<file path="config.mk">
export PLATFORM = asap7
export DESIGN_NAME = pe_col_drain_flat
export DESIGN_NICKNAME = d
export VERILOG_FILES = /design/src/rtl/pe_pkg.sv /design/src/rtl/pe_col_drain_if.sv /design/src/rtl/pe_col_drain_fifo.sv /design/src/rtl/pe_col_drain.sv /design/src/flat_wrapper.sv
export SDC_FILE = /design/constraint.sdc
export NUM_CORES = 1
export LEC_CHECK = 0
export BUFFER_PORTS_ARGS = -buffer_cell BUFx2_ASAP7_75t_R
export CAP_MARGIN = 20
export CELL_PAD_IN_SITES_DETAIL_PLACEMENT = 1
export CELL_PAD_IN_SITES_GLOBAL_PLACEMENT = 1
export CORE_MARGIN = 1.5
export CORE_UTILIZATION = 35
export CORNER = TC
export DETAILED_ROUTE_END_ITERATION = 6
export GPL_ROUTABILITY_DRIVEN = 0
export GPL_TIMING_DRIVEN = 0
export HOLD_SLACK_MARGIN = 8.0
export PLACE_DENSITY = 0.68
export REMOVE_ABC_BUFFERS = 1
export SLEW_MARGIN = 10
export SYNTH_ARGS = -nofsm -noshare
export SYNTH_HDL_FRONTEND = slang
export SYNTH_SLANG_ARGS = --single-unit
</file>
<file path="constraint.sdc">
# times in ps, capacitances in fF
create_clock -name clock -period 720 [get_ports clock]
set_clock_uncertainty 20 [all_clocks]
set_input_delay 36 -clock clock [delete_from_list [all_inputs] [get_ports clock]]
set_output_delay 36 -clock clock [all_outputs]
set_load 0.5 [all_outputs]
</file>
<file path="src/rtl/pe_pkg.sv">
// rtl/pe_pkg.sv - shared PE column constants, mode encodings and controller states
package pe_pkg;

    localparam int DATA_W = 32;

    // Mode bus driven to every PE in a column
    localparam logic [1:0] DENDEN = 2'b00;
    localparam logic [1:0] SPADEN = 2'b01;
    localparam logic [1:0] SHIFT  = 2'b10;
    localparam logic [1:0] WAIT   = 2'b11;

    // Column controller sequence; SHIFT prefixed to avoid clashing with the mode constant
    typedef enum logic [2:0] {
        ST_IDLE,
        ST_CLEAR,
        ST_COMPUTE,
        ST_SHIFT,
        ST_DRAIN,
        ST_DONE
    } col_state_t;

endpackage

</file>
<file path="src/rtl/pe_col_drain_if.sv">
// rtl/pe_col_drain_if.sv - result stream leaving the bottom of a PE column
interface pe_col_drain_if;
    import pe_pkg::*;

    logic              out_valid;
    logic              out_ready;
    logic [DATA_W-1:0] out_data;
    logic              out_last;

    modport master (
        output out_valid,
        output out_data,
        output out_last,
        input  out_ready
    );

    modport slave (
        input  out_valid,
        input  out_data,
        input  out_last,
        output out_ready
    );

endinterface

</file>
<file path="src/rtl/pe_col_drain_fifo.sv">
// rtl/pe_col_drain_fifo.sv - synchronous result FIFO carrying a last tag per entry
module drain_fifo #(
    parameter int DEPTH = 4,
    parameter int WIDTH = 32,
    localparam int CW = $clog2(DEPTH + 1)
) (
    input  logic             clock,
    input  logic             reset,
    input  logic             push,
    input  logic [WIDTH-1:0] push_data,
    input  logic             push_last,
    input  logic             pop,
    output logic [WIDTH-1:0] head_data,
    output logic             head_last,
    output logic             empty,
    output logic [CW-1:0]    count
);

    localparam int AW = (DEPTH > 1) ? $clog2(DEPTH) : 1;

    logic [WIDTH-1:0] data_mem [DEPTH];
    logic [DEPTH-1:0] last_mem;
    logic [AW-1:0]    rd_ptr;
    logic [AW-1:0]    wr_ptr;
    logic [CW-1:0]    cnt;
    logic             full;
    logic             do_push;
    logic             do_pop;

    assign empty   = (cnt == '0);
    assign full    = (cnt == CW'(DEPTH));
    assign do_pop  = pop && !empty;
    assign do_push = push && (!full || do_pop);
    assign count   = cnt;

    // Head is forced to zero when empty so flushed or stale entries never leak out
    assign head_data = empty ? '0 : data_mem[rd_ptr];
    assign head_last = !empty && last_mem[rd_ptr];

    function automatic logic [AW-1:0] ptr_next(input logic [AW-1:0] p);
        return (p == AW'(DEPTH - 1)) ? '0 : p + AW'(1);
    endfunction

    // Pointer and occupancy bookkeeping; reset flushes the queue
    always_ff @(posedge clock) begin
        if (reset) begin
            rd_ptr <= '0;
            wr_ptr <= '0;
            cnt    <= '0;
        end else begin
            if (do_push) begin
                wr_ptr <= ptr_next(wr_ptr);
            end
            if (do_pop) begin
                rd_ptr <= ptr_next(rd_ptr);
            end
            case ({do_push, do_pop})
                2'b10:   cnt <= cnt + CW'(1);
                2'b01:   cnt <= cnt - CW'(1);
                default: cnt <= cnt;
            endcase
        end
    end

    // Entry storage; contents are only visible through the occupancy-gated head
    always_ff @(posedge clock) begin
        if (do_push) begin
            data_mem[wr_ptr] <= push_data;
            last_mem[wr_ptr] <= push_last;
        end
    end

endmodule

</file>
<file path="src/rtl/pe_col_drain.sv">
// rtl/pe_col_drain.sv - column sequencer and result collector under one systolic PE column
module pe_col_drain
    import pe_pkg::*;
#(
    parameter int ROWS = 4,
    parameter int KW   = 16
) (
    input  logic              clock,
    input  logic              reset,
    input  logic              start,
    input  logic [KW-1:0]     cfg_k,
    input  logic              cfg_sparse,
    output logic              pe_en,
    output logic [1:0]        pe_mode,
    output logic              pe_mode_nzet,
    output logic [DATA_W-1:0] top_cin,
    input  logic [DATA_W-1:0] col_c_in,
    pe_col_drain_if.master    res,
    output logic              busy,
    output logic              done
);

    // Holds the longest COMPUTE phase, (2^KW-1)+ROWS-1, without wrapping
    localparam int CW  = KW + $clog2(ROWS) + 1;
    localparam int FCW = $clog2(ROWS + 1);

    col_state_t     state_q;
    col_state_t     state_d;
    logic [CW-1:0]  cnt_q;
    logic [CW-1:0]  cnt_d;
    logic [KW-1:0]  k_q;
    logic [KW-1:0]  k_d;
    logic           sparse_q;
    logic           sparse_d;
    logic [CW-1:0]  compute_last;

    logic           push;
    logic           push_last;
    logic           pop;
    logic           fifo_empty;
    logic [FCW-1:0] fifo_count;

    // Final COMPUTE cycle index: k + ROWS - 1 cycles counted from zero
    assign compute_last = CW'(k_q) + CW'(ROWS - 1) - CW'(1);

    assign top_cin = '0;
    assign pop     = res.out_valid && res.out_ready;

    // State, phase counter and latched tile configuration
    always_ff @(posedge clock) begin
        if (reset) begin
            state_q  <= ST_IDLE;
            cnt_q    <= '0;
            k_q      <= '0;
            sparse_q <= 1'b0;
        end else begin
            state_q  <= state_d;
            cnt_q    <= cnt_d;
            k_q      <= k_d;
            sparse_q <= sparse_d;
        end
    end

    // Next-state sequencing and Moore decode of PE controls, FIFO push and status
    always_comb begin
        state_d      = state_q;
        cnt_d        = '0;
        k_d          = k_q;
        sparse_d     = sparse_q;
        push         = 1'b0;
        push_last    = 1'b0;
        pe_en        = 1'b0;
        pe_mode      = WAIT;
        pe_mode_nzet = 1'b0;
        busy         = 1'b1;
        done         = 1'b0;

        case (state_q)
            ST_IDLE: begin
                busy = 1'b0;
                if (start) begin
                    k_d      = cfg_k;
                    sparse_d = cfg_sparse;
                    state_d  = ST_CLEAR;
                end
            end

            // pe_en low for one edge zeroes every PE register in the column
            ST_CLEAR: begin
                state_d = (k_q == '0) ? ST_SHIFT : ST_COMPUTE;
            end

            ST_COMPUTE: begin
                pe_en        = 1'b1;
                pe_mode      = sparse_q ? SPADEN : DENDEN;
                pe_mode_nzet = sparse_q;
                cnt_d        = cnt_q + CW'(1);
                if (cnt_q == compute_last) begin
                    cnt_d   = '0;
                    state_d = ST_SHIFT;
                end
            end

            // Each edge captures the bottom PE while the column shifts down;
            // the final capture is row 0 and closes the tile
            ST_SHIFT: begin
                pe_en     = 1'b1;
                pe_mode   = SHIFT;
                push      = 1'b1;
                push_last = (cnt_q == CW'(ROWS - 1));
                cnt_d     = cnt_q + CW'(1);
                if (push_last) begin
                    cnt_d   = '0;
                    state_d = ST_DRAIN;
                end
            end

            // Leave as the final entry is accepted so done follows the last pop directly
            ST_DRAIN: begin
                if (fifo_empty || (fifo_count == FCW'(1) && pop)) begin
                    state_d = ST_DONE;
                end
            end

            ST_DONE: begin
                done    = 1'b1;
                state_d = ST_IDLE;
            end

            default: begin
                state_d = ST_IDLE;
            end
        endcase
    end

    drain_fifo #(
        .DEPTH (ROWS),
        .WIDTH (DATA_W)
    ) u_fifo (
        .clock     (clock),
        .reset     (reset),
        .push      (push),
        .push_data (col_c_in),
        .push_last (push_last),
        .pop       (pop),
        .head_data (res.out_data),
        .head_last (res.out_last),
        .empty     (fifo_empty),
        .count     (fifo_count)
    );

    assign res.out_valid = !fifo_empty;

endmodule

</file>
<file path="src/flat_wrapper.sv">
// flat-port wrapper written by rule: the top's interface ports become plain ports
module pe_col_drain_flat import pe_pkg::*;
#(
    parameter int ROWS = 4,
    parameter int KW   = 16
)
  (clock, reset, start, cfg_k, cfg_sparse, pe_en, pe_mode, pe_mode_nzet, top_cin, col_c_in, busy, done, res_out_valid, res_out_data, res_out_last, res_out_ready);
  pe_col_drain_if res_i ();
  input  logic clock;
  input  logic reset;
  input  logic start;
  input  logic [KW-1:0] cfg_k;
  input  logic cfg_sparse;
  output logic pe_en;
  output logic [1:0] pe_mode;
  output logic pe_mode_nzet;
  output logic [DATA_W-1:0] top_cin;
  input  logic [DATA_W-1:0] col_c_in;
  output logic busy;
  output logic done;
  output wire logic [$bits(res_i.out_valid)-1:0] res_out_valid;
  output wire logic [$bits(res_i.out_data)-1:0] res_out_data;
  output wire logic [$bits(res_i.out_last)-1:0] res_out_last;
  input wire logic [$bits(res_i.out_ready)-1:0] res_out_ready;
  assign res_out_valid = res_i.out_valid;
  assign res_out_data = res_i.out_data;
  assign res_out_last = res_i.out_last;
  assign res_i.out_ready = res_out_ready;
  pe_col_drain #(.ROWS(ROWS), .KW(KW)) u_core (.clock(clock), .reset(reset), .start(start), .cfg_k(cfg_k), .cfg_sparse(cfg_sparse), .pe_en(pe_en), .pe_mode(pe_mode), .pe_mode_nzet(pe_mode_nzet), .top_cin(top_cin), .col_c_in(col_c_in), .res(res_i), .busy(busy), .done(done));
endmodule
</file>
==> results of run 1 <==
tightest hold or removal path, stage by stage:
cell     delay, ps
BUFx2           15
BUFx2           22
INVx1           12
AO21x1          19
NAND2x1         11
AND3x1          17
synth_stat cells (2+ instances only):
master,instances
DFFHQNx1,180
AO21x1,144
NOR2x1,141
BUFx2,101
OA211x2,99
INVx1,94
NAND2x1,88
OA21x2,45
AND3x1,23
OR3x1,22
XNOR2x2,21
OAI21x1,16
XOR2x2,14
AND4x1,11
AND5x1,10
OR4x1,10
AND2x2,8
AOI21x1,7
OR2x2,7
BUFx3,6
OR5x1,5
BUFx4f,3
NOR3x1,2
power by group through the flow:
| stage | combinational (mW) | sequential [mW] | clock, mW |
|---|---|---|---|
| 2_1_floorplan | 0.293 | 0.508 | 0 |
| 3_3_place_gp | 0.343 | 0.517 | 0 |
| 3_5_place_dp | 0.349 | 0.517 | 0 |
| 4_1_cts | 0.389 | 0.506 | 0.276 |
| 5_1_grt | 0.412 | 0.511 | 0.285 |
| 6_report | 0.390 | 0.505 | 0.272 |
flip-flops by register name (all words and copies together) (netlist names), named ones only:
name	cells
u_core.u_fifo.count	3
u_core.cnt_q	19
u_core.state_q	3
u_core.u_fifo.wr_ptr	2
u_core.k_q	16
u_core.u_fifo.rd_ptr	2
u_core.u_fifo.last_mem	4
u_core.u_fifo.data_mem	128
u_core.sparse_q	1
cell families after synthesis:
family                    count (synthesis)
AOI/OAI and AO/OA                       314
xor gates and xnor gates                 36
buffers and inverters                   204
DFF                                     180
other                                     1
and+or+nand+nor                         331
routing by layer:
layer	global-route usage, %	share of wire, %	up-vias
M1	-	-	4108
M2	15.91	42	5367
M3	15.55	50	306
M4	1.970	5.3	75
M5	1.732	2.4	0
M6	0	0	0
M7	0	0	-
cell type report:
class | instances | area, sq um
fillers | 2434 | 207.8
repair buffers | 352 | 28.62
well taps | 142 | 4.141
clock buffers | 25 | 5.016
clock inverters | 7 | 1.254
tie cells | 32 | 1.400
flip-flops and latches | 180 | 52.52
multi-input cells | 681 | 67.80
inverters | 94 | 4.112
worst min path at each step:
stage                        from                     end  slack (ps)  cells after the start
detailed placement          reset  u_core.u_fifo.count[1]          38                      2
global placement            reset  u_core.u_fifo.count[1]          37                      2
finish              res_out_ready                register          14                      6
global route            cfg_k[11]          u_core.k_q[11]           9                      5
CTS                      cfg_k[0]           u_core.k_q[0]           8                      5
floorplan                   reset  u_core.u_fifo.count[1]          11                      1
through the flow:
| step | setup WS [ps] | setup TNS [ps] | area [sq um] | hold WS [ps] | util [%] |
|---|---|---|---|---|---|
| global route | 70.45 | 0 | 164.9 | 8.764 | 44.24 |
| global placement | -26.51 | -687.1 | 136.6 | 36.75 | 36.67 |
| CTS | 98.44 | 0 | 164.6 | 8.022 | 44.16 |
| detailed placement | 194.1 | 0 | 141.6 | 37.56 | 38.00 |
| floorplan | 104.8 | 0 | 125.8 | 10.71 | - |
| finish | 114.6 | 0 | 164.9 | 14.00 | 44.24 |
==> results.yml, run 1 <==
status:
  status: "completed"
worst_setup_path:
  cp_num_cells: 4
  r2r-end: "u_core.cnt_q[5]"
  path_cells: "INVx1, OA211x2, OA21x2, BUFx2"
  crit_type: "reg -> out"
  reg2reg_depth: 8
  crit_path_end: "res_out_data[16]"
  critical_path.endpoint_type: "primary output"
  crit_path_top_delay_cell: "INVx1"
  r2r_slack_ps: 231
  crit_required_ps: 664
  crit_fanout: 33
  crit_family: "buffers and inverters"
  crit_buf_inv: 2
  rr_startpoint: "u_core.k_q[2]"
  start_kind: "register"
  max_stage_delay_ps: 157
  critPathArrivalTime_ps: 549
min_path:
  hp-class: "in -> reg"
layout:
  stdcell_count: 1513
  fin_nets: 1411
  drive_gt1_share_pct: 42.60
  syn_to_final_growth_pct: 24.25
  final_cell_mix: "326 x BUFx2, 179 x DFFHQNx1, 144 x AO21x1"
  final_common_cell: "BUFx2"
  diodes: 0
power:
  total_power_mw: 1.167
  p_sw_share_pct: 29.21
  peakVddDrop_mv: 2.147
  internal_power_mw: 0.8261
  seq_power_share_pct: 43.3
  power_frac_clock_pct: 23.3
  p_leak_nw: 160.3
  comb_power_share_pct: 33.4
  p_per_area_nw_per_um2: 7080
  p_sw_mw: 0.3410
timing:
  finalHoldViolCount: 0
  finalSetupViolCount: 0
  period_minus_slack_ps: 605.4
  period_share_pct: 84.09
  slew_violations: 0
  max_freq_ghz: 1.652
  max_slew_margin_pct: 19.57
  rsz0062_at_grt: "false"
  max_slew.worst_pin.slew_ps: 257.4
logic_synthesis:
  synth_xor_area_share_pct: 4.363
  synth_compound_area_share_pct: 24.08
  yosysTopAreaCellShare_pct: 39.56
  synth.area.top_cells: "DFFHQNx1 40%, AO21x1 9.5%, NOR2x1 9.3%"
  yosysWarnings: 1
  netlist_instances: 1066
  synth_comb_area_leader: "compound AO/OA/AOI/OAI gates"
  synthAdderAreaFrac_pct: 0
  ys_seq_area_share_pct: 39.56
  ys_ff_latch: 180
  async_flop_share_pct: 0
  synth.distinct_cells: 32
  syn_area_sq_um: 132.7
  synth_flop_cell: "DFFHQNx1"
  synth_simple_gate_area_share_pct: 22.66
  synth_area_per_cell_sq_um: 0.1245
  synth.largest_area_cell: "DFFHQNx1"
detailed_routing:
  m4_length_um: 161
  drt-m2-wl_mm: 1.268
  drc: 0
  via_per_inst: 6.514
  wl_m3_mm: 1.520
  ant_nets: 0
  route.vias.total: 9856
  first_pass_iters: 4
  drt_iter0_drc: 191
  routed_wl_mm: 3.024
  routedWlPerCell_um: 1.999
cts:
  cts.sinks: 180
  hold_buffers: 229
  numCtsBuffers: 17
  clkLatencyLatePin_ps: 87
  cts_setup_buffers: 0
  cts_tree: "built"
  clock_path_buffers: 2
  cts_resized: 0
  cts_root_buffer: "BUFx4"
  ctsHtreeMaxLevel: 4
  clk_pin_slew_worst_paths_ps: 17
global_routing:
  grt_pass1_wl_mm: 4.841
  grt_max_degree: 41
  grt_use_total_pct: 7.279
  first_global_vias: 9850
  grt-ovfl-total: 0
die:
  initial_utilization_pct: 35.60
  core_sq_um: 372.7
  num_rows: 71
  die_area_sq_um: 504.9
  die_h_um: 22.47
  die_width_um: 22.47
  io_pins: 125
placement:
  port_buffers: 92
  dp.cells: 1248
  place_hpwl_mm: 1.931
job:
  cap_violations: 0
Power figures use the tool's default switching activity.
==> inputs of run 2 (changes only) <==
- ABC_AREA: default -> 1
- clock period: 720 -> 627 ps (I/O delays scaled with it)
==> run 2 against run 1 <==
Clock power grew 20%; clock-buffer cell count is 5 lower; setup slack got worse by 59 ps; largest cell class unchanged; die area grew 2.5%.
==> results.yml, run 2 <==
layout:
  top_register: "u_core.u_fifo.data_mem"
  largestRegisters: "u_core.u_fifo.data_mem (128), u_core.cnt_q (19), u_core.k_q (16)"
  ff_latch_area_sq_um: 52.50
  drive_gt1_share_pct: 45.77
  diodes: 0
  fill_cells: 2479
  final_cell_mix: "333 x BUFx2, 179 x DFFHQNx1, 178 x NAND2x1"
  syn_to_final_growth_pct: 26.10
  fin_nets: 1434
  fin_util_pct: 44.91
  multi_input_area_sq_um: 73.83
  largest_register_ffs: 128
  final_common_cell: "BUFx2"
die:
  num_rows: 72
  core_sq_um: 383.2
  die_h_um: 22.75
  die_area_sq_um: 517.4
  die_width_um: 22.75
  initial_utilization_pct: 35.62
  io_pins: 125
detailed_routing:
  m4_length_um: 203
  drc: 0
  ant_nets: 0
  drt_iter0_drc: 147
  first_pass_iters: 4
  wl_m3_mm: 1.453
  routedWlPerCell_um: 1.963
  drt-m2-wl_mm: 1.279
  via_per_inst: 6.489
  routed_wl_mm: 3.019
  route.vias.total: 9980
power:
  power_frac_clock_pct: 23.8
  p_leak_nw: 171.6
  peakVddDrop_mv: 2.699
  p_sw_mw: 0.4607
  p_per_area_nw_per_um2: 7996
  comb_power_share_pct: 40.2
  p_sw_share_pct: 33.48
  internal_power_mw: 0.9152
  seq_power_share_pct: 36.1
  total_power_mw: 1.376
worst_setup_path:
  start_kind: "register"
  crit_fanout: 18
  rr_startpoint: "u_core.k_q[1]"
  critPathArrivalTime_ps: 629
  r2r_slack_ps: 56
  critical_path.endpoint_type: "register"
  reg2reg_depth: 15
  crit_required_ps: 684
  crit_type: "reg -> reg"
  r2r-end: "u_core.cnt_q[18]"
min_path:
  min_to: "u_core.u_fifo.data_mem[2][9]"
  hold_depth: 6
  hp-class: "in -> reg"
  hold_start: "col_c_in[9]"
logic_synthesis:
  syn_area_sq_um: 136.5
  synth_top_cells_by_count: "180 x DFFHQNx1, 178 x NAND2x1, 139 x AO21x1"
  yosysTopAreaCellShare_pct: 38.46
  ys_seq_area_share_pct: 38.46
  synth_area_per_cell_sq_um: 0.1291
  yosysWarnings: 1
  synth.distinct_cells: 33
  synth.area.top_cells: "DFFHQNx1 38%, NAND2x1 11%, OA21x2 9.9%"
  synth_flop_cell: "DFFHQNx1"
  ys_ff_latch: 180
  netlist_instances: 1057
  async_flop_share_pct: 0
  synth.largest_area_cell: "DFFHQNx1"
  synth_most_common_cell: "DFFHQNx1"
placement:
  port_buffers: 92
  place_hpwl_mm: 2.031
global_routing:
  grt_pass1_wl_mm: 4.825
  grt_use_total_pct: 7.191
  grt_max_degree: 35
  first_global_vias: 9847
  grt-ovfl-total: 0
timing:
  period_minus_slack_ps: 571.4
  max_slew_margin_pct: 49.16
  max_slew.worst_pin.slew_ps: 162.7
  finalHoldViolCount: 0
  max_freq_ghz: 1.750
  period_share_pct: 91.14
  finalSetupViolCount: 0
  rsz0062_at_grt: "false"
  slew_violations: 0
status:
  status: "completed"
cts:
  clock_path_buffers: 2
  ctsHtreeMaxLevel: 4
  clk_pin_slew_worst_paths_ps: 22
  clkLatencyLatePin_ps: 90
  cts_resized: 0
  cts_tree: "built"
  numCtsBuffers: 17
  cts.sinks: 180
  cts_root_buffer: "BUFx4"
job:
  cap_violations: 0
-- run 2: power by group through the flow --
stage | logic (mW) | registers [mW] | clock network [mW]
floorplan | 0.376 | 0.512 | 0
global placement | 0.477 | 0.523 | 0
detailed placement | 0.509 | 0.510 | 0
CTS | 0.554 | 0.497 | 0.332
global route | 0.584 | 0.500 | 0.342
finish | 0.553 | 0.496 | 0.327
-- run 2: timing repair --
item	in CTS	in global routing
hold endpoints to repair	155	0
hold buffers	241	0
setup buffers	0	0
-- run 2: cell families (layout without fill, tap and decap cells) --
logic type	Yosys count	in the layout	synth area share (%)
compound gates	346	346	25.24
buf+inv	158	464	7.404
simple gates	322	322	22.97
xor+xnor	50	50	5.897
other cells	1	32	0.03205
flops	180	180	38.46
-- run 2: how the worst max path moves through the flow --
stage	from	endpoint	slack [ps]	cells after the start
6_report	u_core.k_q[1]	u_core.cnt_q[18]	56	15
5_1_grt	u_core.k_q[1]	u_core.cnt_q[18]	31	15
4_1_cts	u_core.k_q[1]	u_core.cnt_q[18]	52	15
3_5_place_dp	u_core.k_q[1]	u_core.cnt_q[18]	63	15
3_3_place_gp	register	res_out_data[18]	-202	5
2_1_floorplan	register	res_out_data[0]	52	4
-- run 2: cell type report --
class,instances,area share [%]
Multi-Input combinational cell,718,42.90
Sequential cell,180,30.51
Timing Repair Buffer,367,17.50
Clock buffer,20,2.720
Tap cell,144,2.440
Inverter,65,1.703
Clock inverter,12,1.415
Tie cell,32,0.8134
-- run 2: per-stage QoR --
stage / setup slack [ps] / hold slack (ps) / cells / area, sq um / setup TNS (ps)
after floorplan: 51.74 / 6.059 / 995 / 130.6 / 0
after global placement: -202.3 / 35.55 / 1231 / 141.5 / -6342
after detailed placement: 62.85 / 35.01 / 1263 / 147.1 / 0
after CTS: 52.46 / 11.97 / 1536 / 171.8 / 0
after global routing: 30.93 / 10.80 / 1538 / 172.1 / 0
final: 55.57 / 16.76 / 1538 / 172.1 / 0
-- run 2: layer usage --
layer  part of all wire [%]  vias to the layer above  GRT usage (%)
M1                        -                     4074              -
M6                        0                        0              0
M3                       48                      357          14.35
M7                        0                        -              0
M2                       42                     5467          16.51
M4                      6.7                       80          2.432
M5                      2.7                        2          1.707
-- run 2: worst max-delay path: stages (launching register included) --
cell      delay, ps
DFFHQNx1         94
NAND2x2          31
NAND2x2          36
NOR3x2           32
XOR2x2           57
NOR2x2           21
NAND2x2          20
NOR2x1           15
XOR2x2           35
NAND2x1          10
NOR2x1           11
NAND2x1          13
AOI21x1          33
INVx3            16
NAND2x2          66
NOR2x1           33
==> inputs of run 3 (changes only) <==
- ABC_AREA: 1 -> default
- PLACE_DENSITY: 0.68 -> 0.64
- clock period: 627 -> 588 ps (I/O delays scaled with it)
==> run 3 against run 2 <==
Via count is 1.1% lower; wire length hardly changed; critical path type is now reg -> out; combinational power is 13% lower; largest power group is now registers; worst hold slack worse by 1.8 ps; non-clock buffer count is 8 lower; final area is 4.0% lower.
==> results.yml, run 3 (synthesis gave the netlist of run 1 again) <==
status:
  status: "completed"
worst_setup_path:
  crit_family: "flip-flops"
  critPathArrivalTime_ps: 482
  crit_type: "reg -> out"
  crit_required_ps: 539
  r2r_slack_ps: 96
  cp_num_cells: 4
  reg2reg_depth: 8
  max_stage_delay_ps: 153
  rr_startpoint: "u_core.k_q[5]"
  crit_path_end: "res_out_data[11]"
  crit_fanout: 33
  crit_buf_inv: 2
  r2r-end: "u_core.cnt_q[5]"
  start_kind: "register"
  crit_path_top_delay_cell: "DFFHQNx1"
  path_cells: "INVx2, OA211x2, OA21x2, BUFx2"
  critical_path.endpoint_type: "primary output"
cts:
  clkLatencyLatePin_ps: 86
  clock_path_buffers: 2
  cts_root_buffer: "BUFx4"
  numCtsBuffers: 17
  clk_pin_slew_worst_paths_ps: 19
  cts_setup_buffers: 0
  cts.sinks: 180
  cts_tree: "built"
  ctsHtreeMaxLevel: 4
timing:
  rsz0062_at_grt: "false"
  max_slew_margin_pct: 20.26
  max_freq_ghz: 1.884
  slew_violations: 0
  finalSetupViolCount: 0
  finalHoldViolCount: 0
  period_minus_slack_ps: 530.9
  period_share_pct: 90.29
  max_slew.worst_pin.slew_ps: 255.2
detailed_routing:
  m4_length_um: 158
  route.vias.total: 9874
  drt_iter0_drc: 205
  first_pass_iters: 4
  routedWlPerCell_um: 1.987
  wl_m3_mm: 1.474
  ant_nets: 0
  drc: 0
  via_per_inst: 6.496
  routed_wl_mm: 3.020
  drt-m2-wl_mm: 1.297
layout:
  final_cell_mix: "334 x BUFx2, 179 x DFFHQNx1, 144 x AO21x1"
  diodes: 0
  largest_register_ffs: 128
  top_register: "u_core.u_fifo.data_mem"
  ff_latch_area_sq_um: 52.52
  fill_cells: 2465
  drive_gt1_share_pct: 42.96
  fin_nets: 1418
  syn_to_final_growth_pct: 24.51
  fin_util_pct: 44.33
  stdcell_area_sq_um: 165.2
  multi_input_area_sq_um: 67.80
  final_common_cell: "BUFx2"
  largestRegisters: "u_core.u_fifo.data_mem (128), u_core.cnt_q (19), u_core.k_q (16)"
die:
  die_area_sq_um: 504.9
  die_h_um: 22.47
  io_pins: 125
  die_width_um: 22.47
  initial_utilization_pct: 35.60
  num_rows: 71
  core_sq_um: 372.7
placement:
  port_buffers: 92
  placed_cell_area_sq_um: 141.7
  place_hpwl_mm: 1.973
power:
  p_sw_share_pct: 28.62
  power_frac_clock_pct: 23.6
  p_leak_nw: 160.8
  p_per_area_nw_per_um2: 8705
  peakVddDrop_mv: 2.201
  total_power_mw: 1.438
  internal_power_mw: 1.026
  comb_power_share_pct: 33.4
  seq_power_share_pct: 43.1
  p_sw_mw: 0.4115
global_routing:
  grt-ovfl-total: 0
  grt_use_total_pct: 7.297
  grt_max_degree: 39
  grt_pass1_wl_mm: 4.839
  first_global_vias: 9715
min_path:
  hp-class: "in -> reg"
job:
  cap_violations: 0
run 3: worst min path at each step:
stage                             from  slack (ps)                            end  depth (start not counted)
after floorplan                  reset           4         u_core.u_fifo.count[1]                          1
after global placement           reset          30         u_core.u_fifo.count[1]                          2
after detailed placement         reset          30         u_core.u_fifo.count[1]                          2
after CTS                 col_c_in[12]          10  u_core.u_fifo.data_mem[3][12]                          6
after global routing      col_c_in[30]           8  u_core.u_fifo.data_mem[2][30]                          6
final                     col_c_in[30]          15  u_core.u_fifo.data_mem[2][30]                          6
run 3: power groups by stage:
stage	clock (mW)	sequential, mW	combinational [mW]
finish	0.339	0.619	0.480
global route	0.355	0.626	0.508
CTS	0.345	0.620	0.480
detailed placement	0	0.633	0.429
global placement	0	0.634	0.421
floorplan	0	0.623	0.358
run 3: final cells by class:
class                           count  share of cell area [%]
Tap cell                          142                   2.507
Clock buffer                       26                   3.257
Tie cell                           32                  0.8473
Inverter                           94                   2.498
Clock inverter                      6                  0.4766
Timing Repair Buffer              359                   17.58
Sequential cell                   180                   31.79
Multi-Input combinational cell    681                   41.04
run 3: worst reg2reg max path, delay by kind of cell (launching register included):
kind               cells  stage delay (ps)
DFF                    1               86
AOI/OAI and AO/OA      3              149
and+or+nand+nor        5              222
run 3: layer usage:
layer	track usage, %	share of wire (%)
M2	16.44	43
M3	15.18	49
M5	1.898	2.9
M7	0	0
M6	0	0
M4	1.802	5.2
run 3: per-stage QoR:
stage | worst slack [ps] | instances | TNS, ps | hold WS (ps)
final | 57.10 | 1520 | 0 | 14.96
after global routing | 15.91 | 1520 | 0 | 8.139
after CTS | 41.05 | 1520 | 0 | 10.04
after detailed placement | 70.23 | 1250 | 0 | 30.26
after global placement | -153.1 | 1221 | -8018 | 30.17
after floorplan | -20.64 | 987 | -660.3 | 4.109
run 3: timing repair:
item / CTS / global route
hold buffers: 238 / 0
setup endpoints to repair: 32 / 0
gates resized for setup: 1 / 0
endpoints found under the hold margin: 153 / 0
